**src/rtl/button_event_fifo.sv**
```systemverilog
// Debounces four game buttons and queues colour press events for CPU readout over MMIO.
// Define BTN_RELEASE_EV_EN to also queue release events (bit 0 = 0).
module button_event_fifo #(
    parameter int unsigned DEBOUNCE_CYCLES = 500000,
    parameter int unsigned DEPTH           = 8
) (
    input  logic                   clock,
    input  logic                   reset,
    input  logic                   red_button,
    input  logic                   blue_button,
    input  logic                   green_button,
    input  logic                   yellow_button,
    input  logic                   rd_en,
    output logic [31:0]            rd_data,
    output logic [$clog2(DEPTH):0] count,
    output logic [3:0]             btn_level
);

    localparam int unsigned PtrW = $clog2(DEPTH);
    localparam int unsigned CntW = (DEBOUNCE_CYCLES > 1) ? $clog2(DEBOUNCE_CYCLES) : 1;
    localparam logic [CntW-1:0] CntMax = CntW'(DEBOUNCE_CYCLES - 1);
    localparam logic [PtrW:0]   Full   = (PtrW + 1)'(DEPTH);

    logic [3:0] raw;
    logic [3:0] sync1_q, sync2_q;
    logic [3:0] stable_q, stable_d;
    logic [3:0] prev_q;
    logic [3:0] pend_q, pend_d;
    logic [3:0] rise;
    logic [3:0] grant_p;
    logic [CntW-1:0] cnt_q [4];
    logic [CntW-1:0] cnt_d [4];

    logic            push_req, push_press, push_ok, pop, drop, full;
    logic [1:0]      push_col;
    logic            rd_en_q;
    logic            ovf_q, ovf_d;
    logic [PtrW-1:0] wptr_q, wptr_d, rptr_q, rptr_d;
    logic [PtrW:0]   count_q, count_d;
    logic [2:0]      mem_q [DEPTH];

`ifdef BTN_RELEASE_EV_EN
    logic [3:0] rel_q, rel_d;
    logic [3:0] fall;
    logic [3:0] grant_r;
`endif

    // Bit index is the colour code: 0 red, 1 blue, 2 green, 3 yellow.
    assign raw = {yellow_button, green_button, blue_button, red_button};

    always_comb begin
        stable_d = stable_q;
        cnt_d    = cnt_q;
        for (int i = 0; i < 4; i++) begin
            if (sync2_q[i] == stable_q[i]) begin
                cnt_d[i] = '0;
            end else if (cnt_q[i] == CntMax) begin
                stable_d[i] = ~stable_q[i];
                cnt_d[i]    = '0;
            end else begin
                cnt_d[i] = cnt_q[i] + CntW'(1);
            end
        end
    end

    // Edges come from the registered level so the pending bit lands one cycle after the flip.
    assign rise = stable_q & ~prev_q;

    always_comb begin
        push_req   = 1'b0;
        push_col   = 2'b00;
        push_press = 1'b1;
        grant_p    = '0;
`ifdef BTN_RELEASE_EV_EN
        grant_r    = '0;
`endif
        for (int i = 3; i >= 0; i--) begin
            if (pend_q[i]) begin
                push_req = 1'b1;
                push_col = 2'(i);
            end
        end
`ifdef BTN_RELEASE_EV_EN
        if (!push_req) begin
            for (int i = 3; i >= 0; i--) begin
                if (rel_q[i]) begin
                    push_req   = 1'b1;
                    push_col   = 2'(i);
                    push_press = 1'b0;
                end
            end
        end
        if (push_req && !push_press) begin
            grant_r[push_col] = 1'b1;
        end
`endif
        if (push_req && push_press) begin
            grant_p[push_col] = 1'b1;
        end
    end

`ifdef BTN_RELEASE_EV_EN
    assign fall  = ~stable_q & prev_q;
    assign rel_d = (rel_q & ~grant_r) | fall;
`endif

    // A dropped event still consumes its pending bit.
    assign pend_d  = (pend_q & ~grant_p) | rise;
    assign full    = (count_q == Full);
    assign pop     = rd_en & ~rd_en_q & (count_q != '0);
    assign push_ok = push_req & (~full | pop);
    assign drop    = push_req & full & ~pop;

    always_comb begin
        ovf_d   = ovf_q;
        count_d = count_q;
        wptr_d  = wptr_q;
        rptr_d  = rptr_q;
        if (pop) begin
            ovf_d  = 1'b0;
            rptr_d = rptr_q + PtrW'(1);
        end else if (drop) begin
            ovf_d = 1'b1;
        end
        if (push_ok) begin
            wptr_d = wptr_q + PtrW'(1);
        end
        if (push_ok && !pop) begin
            count_d = count_q + (PtrW + 1)'(1);
        end else if (pop && !push_ok) begin
            count_d = count_q - (PtrW + 1)'(1);
        end
    end

    always_ff @(posedge clock) begin
        if (reset) begin
            sync1_q  <= '0;
            sync2_q  <= '0;
            stable_q <= '0;
            prev_q   <= '0;
            pend_q   <= '0;
            cnt_q    <= '{default: '0};
            rd_en_q  <= 1'b0;
            ovf_q    <= 1'b0;
            wptr_q   <= '0;
            rptr_q   <= '0;
            count_q  <= '0;
`ifdef BTN_RELEASE_EV_EN
            rel_q    <= '0;
`endif
        end else begin
            sync1_q  <= raw;
            sync2_q  <= sync1_q;
            stable_q <= stable_d;
            prev_q   <= stable_q;
            pend_q   <= pend_d;
            cnt_q    <= cnt_d;
            rd_en_q  <= rd_en;
            ovf_q    <= ovf_d;
            wptr_q   <= wptr_d;
            rptr_q   <= rptr_d;
            count_q  <= count_d;
`ifdef BTN_RELEASE_EV_EN
            rel_q    <= rel_d;
`endif
        end
    end

    // Storage needs no reset; it is only visible through a non-zero count.
    always_ff @(posedge clock) begin
        if (push_ok) begin
            mem_q[wptr_q] <= {push_col, push_press};
        end
    end

    always_comb begin
        rd_data = '0;
        if (count_q != '0) begin
            rd_data = {1'b1, ovf_q, 27'b0, mem_q[rptr_q]};
        end
    end

    assign count     = count_q;
    assign btn_level = stable_q;

endmodule

```
**config.mk**
```make
export PLATFORM = ihp-sg13g2
export DESIGN_NAME = button_event_fifo
export DESIGN_NICKNAME = d
export VERILOG_FILES = /design/src/rtl/button_event_fifo.sv
export SDC_FILE = /design/constraint.sdc
export NUM_CORES = 1
export LEC_CHECK = 0
export ABC_AREA = 1
export BUFFER_PORTS_ARGS = -buffer_cell sg13g2_buf_4
export CAP_MARGIN = 40
export CORE_MARGIN = 20
export CORE_UTILIZATION = 30
export DETAILED_ROUTE_END_ITERATION = 10
export PLACE_DENSITY = 0.5
export SYNTH_ARGS = -nofsm -noshare
export SYNTH_HDL_FRONTEND = slang
export SYNTH_SLANG_ARGS = --single-unit
export TNS_END_PERCENT = 20
```
**constraint.sdc**
```tcl
create_clock -name clock -period 1.9 [get_ports clock]
set_input_delay 0 -clock clock [delete_from_list [all_inputs] [get_ports clock]]
set_output_delay 0 -clock clock [all_outputs]
set_load 0.01 [all_outputs]
```
==> flow_metrics.py, run 1 <==
metrics = {
    "setup_path": {
        "r2r_setup_slack_ns": 0.19,
        "critPathLaunch": "cnt_q[19]$_SDFF_PP0_",
        "worst_setup_path_start_kind": "flip-flop",
        "rr_endpoint": "cnt_q[37]$_SDFF_PP0_",
        "critPathSlowestCell": "dfrbpq_1",
        "cp_data_required_time_ns": 2.15,
        "endpoint_kind": "flip-flop",
        "reg2regPathDepth": 11,
        "worstPathMaxFanout": 4,
        "critPathKind": "reg -> reg",
        "reg2reg_from": "cnt_q[19]$_SDFF_PP0_",
        "critPathMaxStageDelay_ns": 0.20,
        "critPathArrivalTime_ns": 1.96,
        "crit_chain": "nand2_2 -> nor3_2 -> nand4_1 -> nor3_2 -> nand3_1 -> nor3_2 -> nand3_1 -> nor3_2 -> nand2_2 -> nand2b_2 -> nor2b_2",
        "endpoint": "cnt_q[37]$_SDFF_PP0_",
        "path_common_cell": "nor3_2",
    },
    "floorplanning": {
        "die_h_um": 229,
        "num_rows": 49,
        "pin_count": 47,
        "start_util": 0.307,
        "tapCellCount": 0,
        "die_area_mm2": 0.0525,
        "die_w_um": 229,
        "core_area_mm2": 0.0349,
    },
    "detailed_routing": {
        "wl_per_cell_um": 16.8,
        "ant_nets": 0,
        "drc": 0,
        "drt_iter0_drc": 116,
        "routed_wl_um": 14900,
        "dr_total_vias": 4300,
        "dr.pass1.iters": 4,
        "via_per_inst": 4.86,
    },
    "min_path": {
        "hold_class": "in -> reg",
    },
    "timing": {
        "tightest_slew_ns": 0.541,
        "fin_tns_setup_ns": 0,
        "fin_crit_ns": 1.71,
        "drv_slew": 0,
        "clock.fmax_ghz": 0.584,
        "fanout_violations": 1,
        "fin_skew_ns": 0.00627,
        "rsz0062_at_grt": "true",
        "slew_headroom": 0.784,
        "finalSetupViolCount": 0,
        "fin_crit_sh": 0.901,
        "hold_viol": 0,
    },
    "logic_synthesis": {
        "synthCells": 677,
        "synth_common_cells": "dfrbpq_1 (127), nor2_1 (117), inv_1 (97), nor3_1 (81), nand2_1 (50)",
        "synthFlopType": "dfrbpq_1",
        "yosysSeqAreaShare": 0.580,
        "yosys.cell_count.top_type": "dfrbpq_1",
        "synth_seq_cells": 127,
        "synth_area_per_cell_um2": 15.9,
        "yosys-top-cells-area": "dfrbpq_1 (58%), nor2_1 (7.9%), nor3_1 (6.8%)",
        "ys_warn_count": 1,
        "yosysTopAreaCell": "dfrbpq_1",
        "synth_cell_types": 28,
        "netlist_area_mm2": 0.0107,
        "synth_largest_type_area_fraction": 0.580,
    },
    "clock_network": {
        "numCtsBuffers": 49,
        "htree_num_levels": 5,
        "clkTransAtPathRegs_ns": 0.02,
        "cts_root_buffer": "buf_8",
        "cts_tree": "built",
        "cts.path.max_buffers": 3,
        "clkSinkCount": 127,
        "worst_skew_pair.late_latency_ns": 0.36,
    },
    "finish": {
        "nets": 892,
        "layout-drive-gt1-share": 0.114,
        "antenna_cells": 0,
        "fin_area_mm2": 0.0136,
        "syn2layout_area_growth_pct": 26.6,
        "fin_util": 0.389,
    },
    "placed_design": {
        "io_buffers": 19,
        "routabilityCongestion": 0.458,
        "hpwl_um": 10900,
        "placed_cell_area_mm2": 0.0119,
    },
    "power": {
        "leakage_nw": 1400,
        "power_density_mw_per_mm2": 558,
        "vdd_drop_max_mv": 11.4,
    },
    "global_route": {
        "grt_pass1_wl_um": 24400,
        "grt_pass1_vias": 4415,
        "grt_antenna_before_repair": 0,
        "grt_use_total": 0.0393,
        "overflow": 0,
        "grt_max_degree": 17,
    },
    "outcome": {
        "violations": "fanout limit",
        "outcome": "finished, violations left",
    },
    "run": {
        "maxCapViolations": 0,
    },
}
==> cell usage in the layout (no fill, tap or decap), types with 16 or more instances in the layout <==
cell      count
nor2_1      117
a21oi_1      25
buf_8        33
buf_4        19
nand3_1      19
nand2_1      47
nor3_1       81
o21ai_1      31
dfrbpq_1    127
tiehi       127
buf_16       16
nor2b_1      16
tielo        27
inv_1        98
buf_1        19
==> worst max-delay path: cells and delay by family, from the launching register on <==
kind             cells  cell delay [ns]
flip-flops           1             0.20
AND/OR/NAND/NOR     11             1.40
==> state kept, by name (all words and copies together), names as in the netlist, named ones only <==
signal / cells
cnt_q: 76
sync1_q: 4
btn_level: 4
prev_q: 4
ovf_q: 1
wptr_q: 3
sync2_q: 4
rd_en_q: 1
pend_q: 4
count: 4
rptr_q: 3
mem_q: 16
==> metrics by stage <==
stage               power, mW  setup WS, ns  instances  hold slack, ns
finish                   7.59         0.189        884           0.170
global placement         4.14         0.184        825           0.154
CTS                      7.64         0.156        882           0.145
floorplan                4.00         0.350        829          0.0901
global route             7.84      -0.00738        884           0.140
detailed placement       4.14         0.183        825           0.157
==> layer usage <==
| metal | global-route usage | vias to the layer above | wire length, um |
|---|---|---|---|
| Metal5 | 0 | - | 0 |
| Metal4 | 0 | 0 | 44 |
| Metal3 | 0.0695 | 15 | 6800 |
| Metal2 | 0.0896 | 1760 | 8030 |
| Metal1 | - | 2525 | - |
==> power breakdown <==
group / switching [mW] / internal (mW)
clock network: 0.975 / 2.49
registers: 0.0330 / 3.71
logic: 0.210 / 0.161
==> worst min path at each step <==
stage                             start               endpoint  slack (ns)  cells after the start
final                      green_button  sync1_q[2]$_SDFF_PP0_        0.17                      3
after global routing              rd_en     rd_en_q$_SDFF_PP0_        0.14                      3
after CTS                 yellow_button  sync1_q[3]$_SDFF_PP0_        0.15                      3
after detailed placement    blue_button  sync1_q[1]$_SDFF_PP0_        0.16                      2
after global placement     green_button  sync1_q[2]$_SDFF_PP0_        0.15                      2
after floorplan                   rd_en     rd_en_q$_SDFF_PP0_        0.09                      1
==> final cells by class <==
type / count / area, um^2
clock buffer: 49 / 1500
timing repair buffer: 45 / 528
inverter: 97 / 528
tie: 154 / 1120
sequential: 127 / 6220
fill: 2186 / 21400
multi-input combinational: 411 / 3680
clock inverter: 1 / 5.44
==> cell families after synthesis <==
family | after synthesis | share of synthesized area
flops | 127 | 0.580
mux | 2 | 0.00338
other cells | 2 | 0.00135
xor+xnor | 4 | 0.00541
simple gates | 344 | 0.280
compound gates | 61 | 0.0527
buf+inv | 137 | 0.0769
==> what timing repair did <==
item,in CTS,in global routing
gates resized for setup,0,3
endpoints found under the setup margin,0,5
setup buffers,0,2
hold endpoints to repair,17,0
hold buffers,7,0
Power figures use the tool's default switching activity.
==> run 2, diff against run 1 <==
--- a/config.mk
+++ b/config.mk
@@ -12,6 +12,7 @@
 export CORE_UTILIZATION = 30
 export DETAILED_ROUTE_END_ITERATION = 10
 export PLACE_DENSITY = 0.5
+export REMOVE_ABC_BUFFERS = 1
 export SYNTH_ARGS = -nofsm -noshare
 export SYNTH_HDL_FRONTEND = slang
 export SYNTH_SLANG_ARGS = --single-unit
==> run 2 against run 1 <==
  * The run still ends with fanout limit unresolved
  * Sequential share of layout area is 0.13 points lower
  * Final area increased by 0.31%
  * Clock power hardly changed
  * Power down 0.14%
  * Global-route usage grew 0.14 points
  * Clock skew increased by 0.0019 ns
  * Register-to-register slack worse by 0.07 ns
  * Utilization up 0.12 points
==> flow_metrics.py, run 2 (same netlist as run 1, synthesis figures left out) <==
metrics = {
    "timing": {
        "fin_tns_setup_ns": 0,
        "finalSetupViolCount": 0,
        "fin_skew_ns": 0.00820,
        "fin_crit_sh": 0.937,
        "drv_slew": 0,
        "fanout_violations": 1,
        "hold_viol": 0,
        "tightest_slew_ns": 0.528,
        "slew_headroom": 0.789,
        "fin_crit_ns": 1.78,
        "rsz0062_at_grt": "true",
        "clock.fmax_ghz": 0.562,
    },
    "clock_network": {
        "htree_num_levels": 5,
        "cts_root_buffer": "buf_8",
        "cts_tree": "built",
        "worst_skew_pair.late_latency_ns": 0.37,
        "cts.path.max_buffers": 3,
        "numCtsBuffers": 49,
        "clkSinkCount": 127,
        "clkTransAtPathRegs_ns": 0.02,
    },
    "finish": {
        "antenna_cells": 0,
        "regMostFlops": "cnt_q",
        "syn2layout_area_growth_pct": 27.0,
        "final_common_cell": "tiehi",
        "fill_cells": 2189,
        "largest_reg_flops": 76,
        "finalNonFillerCells": 888,
        "final_cell_mix": "tiehi (127), dfrbpq_1 (126), nor2_1 (117), inv_1 (98), nor3_1 (81)",
        "layout-drive-gt1-share": 0.117,
        "reg.largest.list": "cnt_q: 76 flops, mem_q: 16 flops",
        "nets": 896,
        "fin_util": 0.390,
    },
    "detailed_routing": {
        "via_per_inst": 4.87,
        "dr_total_vias": 4327,
        "wl_per_cell_um": 16.9,
        "drc": 0,
        "routed_wl_um": 15000,
        "drt_iter0_drc": 94,
        "ant_nets": 0,
        "dr.pass1.iters": 4,
    },
    "global_route": {
        "grt_pass1_wl_um": 25000,
        "overflow": 0,
        "grt_max_degree": 17,
        "grt_use_total": 0.0407,
        "grt_antenna_before_repair": 0,
        "grt_pass1_vias": 4429,
    },
    "floorplanning": {
        "tapCellCount": 0,
        "core_area_mm2": 0.0349,
        "die_h_um": 229,
        "num_rows": 49,
        "die_area_mm2": 0.0525,
        "start_util": 0.307,
        "pin_count": 47,
        "die_w_um": 229,
    },
    "placed_design": {
        "hpwl_um": 11000,
        "io_buffers": 19,
        "place_inst": 823,
        "routabilityCongestion": 0.459,
    },
    "power": {
        "combinationalPowerShare": 0.049,
        "leakage_nw": 1400,
        "vdd_drop_max_mv": 9.71,
        "swShare": 0.159,
        "p_clk_frac": 0.456,
        "sequentialPowerShare": 0.495,
        "p_int_mw": 6.37,
        "power.switching_mw": 1.21,
        "power_density_mw_per_mm2": 556,
    },
    "run": {
        "maxCapViolations": 0,
    },
    "setup_path": {
        "critPathMaxStageDelay_ns": 0.23,
        "worstPathMaxFanout": 5,
        "path_common_cell": "nor3_2",
        "crit_chain": "nand2_2 -> nor3_2 -> nand4_1 -> nor3_2 -> nand3_1 -> nor3_2 -> nand3_1 -> nor3_2 -> nand2_2 -> nand2_1 -> nor2b_2",
        "critPathSlowestCell": "nand4_1",
        "critPathArrivalTime_ns": 2.02,
        "critPathKind": "reg -> reg",
        "endpoint_kind": "flip-flop",
        "cp_data_required_time_ns": 2.14,
        "r2r_setup_slack_ns": 0.12,
        "worst_setup_path_start_kind": "flip-flop",
    },
    "outcome": {
        "outcome": "finished, violations left",
        "violations": "fanout limit",
    },
    "min_path": {
        "hold_class": "in -> reg",
    },
}
run 2: timing repair:
item / CTS / global route
setup buffers: 0 / 8
setup endpoints to repair: 0 / 7
endpoints found under the hold margin: 13 / 0
hold buffers: 7 / 0
gates resized for setup: 0 / 5
run 2: final timing paths:
kind | start | to | cells past startpoint
max | cnt_q[1]$_SDFF_PP0_ | cnt_q[18]$_SDFF_PP0_ | 11
min | red_button | sync1_q[0]$_SDFF_PP0_ | 3
max reg2reg | cnt_q[1]$_SDFF_PP0_ | cnt_q[18]$_SDFF_PP0_ | 11
min reg2reg | prev_q[0]$_SDFF_PP0_ | pend_q[0]$_SDFF_PP0_ | 1
run 2: routing by layer:
metal | track usage | routed length [um] | vias up
Metal5 | 0 | 0 | -
Metal4 | 0 | 153 | 0
Metal3 | 0.0676 | 6680 | 24
Metal2 | 0.0983 | 8210 | 1763
Metal1 | - | - | 2540
run 2: final cells by class:
class                      instances  area [um^2]  share of cell area
clock buffer                      49         1500               0.110
clock inverter                     1         5.44            0.000399
sequential                       127         6220               0.457
inverter                          97          528              0.0387
multi-input combinational        411         3690               0.270
tie                              154         1120              0.0820
timing repair buffer              49          564              0.0414
run 2: worst max-delay path: cells and delay by family, from the launching register on:
kind / cells / cell delay (ns)
flops: 1 / 0.19
simple gates: 11 / 1.47
run 2: power by group through the flow:
stage / Clock, mW / Sequential, mW / Combinational (mW)
2_1_floorplan: 0 / 3.77 / 0.209
3_3_place_gp: 0 / 3.78 / 0.362
3_5_place_dp: 0 / 3.78 / 0.362
4_1_cts: 3.53 / 3.75 / 0.373
5_1_grt: 3.66 / 3.75 / 0.423
6_report: 3.46 / 3.75 / 0.372
run 2: per-stage QoR:
stage               area [um^2]  setup WS [ns]  total power [mW]  hold WS [ns]
global route              13600        -0.0262              7.84         0.147
finish                    13600          0.120              7.58         0.166
detailed placement        11900          0.126              4.14         0.155
global placement          11900          0.201              4.14         0.155
floorplan                 11500          0.350              3.98        0.0528
CTS                       13600          0.108              7.65         0.133
==> run 3, diff against run 2 <==
--- a/config.mk
+++ b/config.mk
@@ -13,6 +13,8 @@
 export DETAILED_ROUTE_END_ITERATION = 10
 export PLACE_DENSITY = 0.5
 export REMOVE_ABC_BUFFERS = 1
+export SETUP_SLACK_MARGIN = 0.5
+export SLEW_MARGIN = 40
 export SYNTH_ARGS = -nofsm -noshare
 export SYNTH_HDL_FRONTEND = slang
 export SYNTH_SLANG_ARGS = --single-unit
==> constraint.sdc (replaced) <==
create_clock -name clock -period 1.9 [get_ports clock]
set_input_delay 0 -clock clock [delete_from_list [all_inputs] [get_ports clock]]
set_output_delay 0 -clock clock [all_outputs]
set_load 0.02 [all_outputs]
==> run 3 against run 2 <==
  * The run still ends with fanout limit unresolved
  * Register-to-register slack improved by 0.15 ns
  * Power rose by 1.3%
  * Critical path depth did not move
  * Routed wire length rose by 9.3%
  * Non-clock buffer count rose by 104
  * Hold slack got worse by 0.00069 ns
  * Flip-flop and latch count did not move
  * Clock-buffer cell count did not move
  * First-iteration DRC count rose by 56%
  * Utilization rose by 2.4 points
  * Critical endpoint is now cnt_q[36]$_SDFF_PP0_
==> flow_metrics.py, run 3 (same netlist as run 1, synthesis figures left out) <==
metrics = {
    "outcome": {
        "outcome": "finished, violations left",
        "violations": "fanout limit",
    },
    "setup_path": {
        "worstPathMaxFanout": 4,
        "cp_data_required_time_ns": 2.15,
        "critPathKind": "reg -> reg",
        "worst_setup_path_start_kind": "flip-flop",
        "reg2regPathDepth": 11,
        "endpoint_kind": "flip-flop",
        "reg2reg_from": "cnt_q[19]$_SDFF_PP0_",
        "r2r_setup_slack_ns": 0.27,
        "rr_endpoint": "cnt_q[36]$_SDFF_PP0_",
        "critPathArrivalTime_ns": 1.88,
    },
    "timing": {
        "finalSetupViolCount": 0,
        "fin_crit_sh": 0.857,
        "tightest_slew_ns": 0.516,
        "slew_headroom": 0.794,
        "fin_skew_ns": 0.00874,
        "fin_tns_setup_ns": 0,
        "fin_crit_ns": 1.63,
        "drv_slew": 0,
        "setup_slack_ns": 0.273,
        "fanout_violations": 1,
        "hold_viol": 0,
        "rsz0062_at_grt": "true",
        "clock.fmax_ghz": 0.614,
    },
    "power": {
        "vdd_drop_max_mv": 18.5,
        "leakage_nw": 1350,
        "power_density_mw_per_mm2": 530,
    },
    "global_route": {
        "grt_max_degree": 17,
        "overflow": 0,
        "grt_pass1_vias": 4726,
        "grt_antenna_before_repair": 0,
        "grt_use_total": 0.0432,
        "grt_pass1_wl_um": 26700,
    },
    "clock_network": {
        "clkTransAtPathRegs_ns": 0.02,
        "htree_num_levels": 5,
        "worst_skew_pair.late_latency_ns": 0.37,
        "numCtsBuffers": 49,
        "clkSinkCount": 127,
        "cts_tree": "built",
        "cts_root_buffer": "buf_8",
        "cts.path.max_buffers": 3,
    },
    "floorplanning": {
        "die_area_mm2": 0.0525,
        "tapCellCount": 0,
        "num_rows": 49,
        "start_util": 0.307,
        "die_w_um": 229,
        "die_h_um": 229,
        "core_area_mm2": 0.0349,
        "pin_count": 47,
    },
    "finish": {
        "antenna_cells": 0,
        "regArea_mm2": 0.00625,
        "final_common_cell": "tiehi",
        "regMostFlops": "cnt_q",
        "final_cell_mix": "tiehi (127), buf_1 (121), dfrbpq_1 (114), nor2_1 (113), inv_1 (96)",
        "nets": 1000,
        "fill_cells": 2168,
        "reg.largest.list": "cnt_q: 76 flops, mem_q: 16 flops",
        "layout-drive-gt1-share": 0.137,
        "fin_area_mm2": 0.0145,
        "multiInputGateArea_mm2": 0.00374,
        "syn2layout_area_growth_pct": 34.9,
        "largest_reg_flops": 76,
    },
    "detailed_routing": {
        "via_per_inst": 4.78,
        "wl_metal2_um": 9350,
        "metal3WireLength_um": 6940,
        "drc": 0,
        "dr_total_vias": 4737,
        "routed-wl-metal4_um": 144,
        "drt_iter0_drc": 147,
        "wl_per_cell_um": 16.6,
        "routed_wl_um": 16400,
        "ant_nets": 0,
        "dr.pass1.iters": 4,
    },
    "run": {
        "maxCapViolations": 0,
    },
    "placed_design": {
        "dp_slack_ns": 0.126,
        "io_buffers": 19,
        "hpwl_um": 11000,
        "routabilityCongestion": 0.459,
        "placed_cell_area_mm2": 0.0119,
    },
    "min_path": {
        "hold_path_end": "sync1_q[0]$_SDFF_PP0_",
        "hold_class": "in -> reg",
        "whs_path_depth": 3,
        "hp-start": "red_button",
    },
}
run 3: cell count changes in the layout (fill, tap and decap cells not counted), sizes merged:
cell and change:
buf +104
run 3: power breakdown:
part           internal [mW]  switching (mW)
registers               3.72          0.0335
clock network           2.49           0.973
logic                  0.191           0.267
run 3: layer usage:
metal	share of wire	vias to the layer above	global-route usage
Metal1	-	2745	-
Metal3	0.42	48	0.0695
Metal5	0.00036	-	0
Metal4	0.0088	4	0
Metal2	0.57	1940	0.107
run 3: worst max-delay path by stage:
stage	startpoint	to	slack, ns	depth (start not counted)
global placement	cnt_q[0]$_SDFF_PP0_	cnt_q[18]$_SDFF_PP0_	0.20	11
CTS	cnt_q[1]$_SDFF_PP0_	cnt_q[18]$_SDFF_PP0_	0.25	12
detailed placement	cnt_q[0]$_SDFF_PP0_	cnt_q[18]$_SDFF_PP0_	0.13	11
floorplan	count[1]$_SDFFE_PP0P_	count[3]$_SDFFE_PP0P_	0.26	12
global route	cnt_q[19]$_SDFF_PP0_	cnt_q[36]$_SDFF_PP0_	0.09	11
finish	cnt_q[19]$_SDFF_PP0_	cnt_q[36]$_SDFF_PP0_	0.27	11
run 3: layout make-up:
cell class,instances,area share
Multi-Input combinational cell,411,0.259
Tie cell,154,0.0772
Clock inverter,1,0.000376
Timing Repair Buffer,153,0.0917
Inverter,97,0.0367
Clock buffer,49,0.104
Sequential cell,127,0.431
run 3: worst max-delay path, cell delays in order (launching register included):
cell and delay (ns):
dfrbpq_2 0.18, nand2_2 0.07, nor3_2 0.10, nand4_1 0.17, nor3_2 0.14, nand3_1 0.16
nor3_2 0.17, nand3_1 0.15, nor3_2 0.15, buf_2 0.12, o21ai_1 0.06, nor2b_1 0.05
run 3: stage by stage:
stage               hold WS (ns)  std cells  utilization  total power, mW
finish                     0.165        992        0.414             7.68
detailed placement         0.155        823        0.341             4.18
floorplan                 0.0528        789            -             4.02
CTS                        0.133        946        0.402             7.69
global route               0.147        992        0.414             7.93
global placement           0.155        823        0.341             4.17
run 3: what timing repair did:
action,in CTS,in global routing
gates resized for setup,8,27
setup endpoints to repair,28,64
hold buffers,7,0
pin swaps,21,33
setup buffers,66,46
endpoints found under the hold margin,13,0
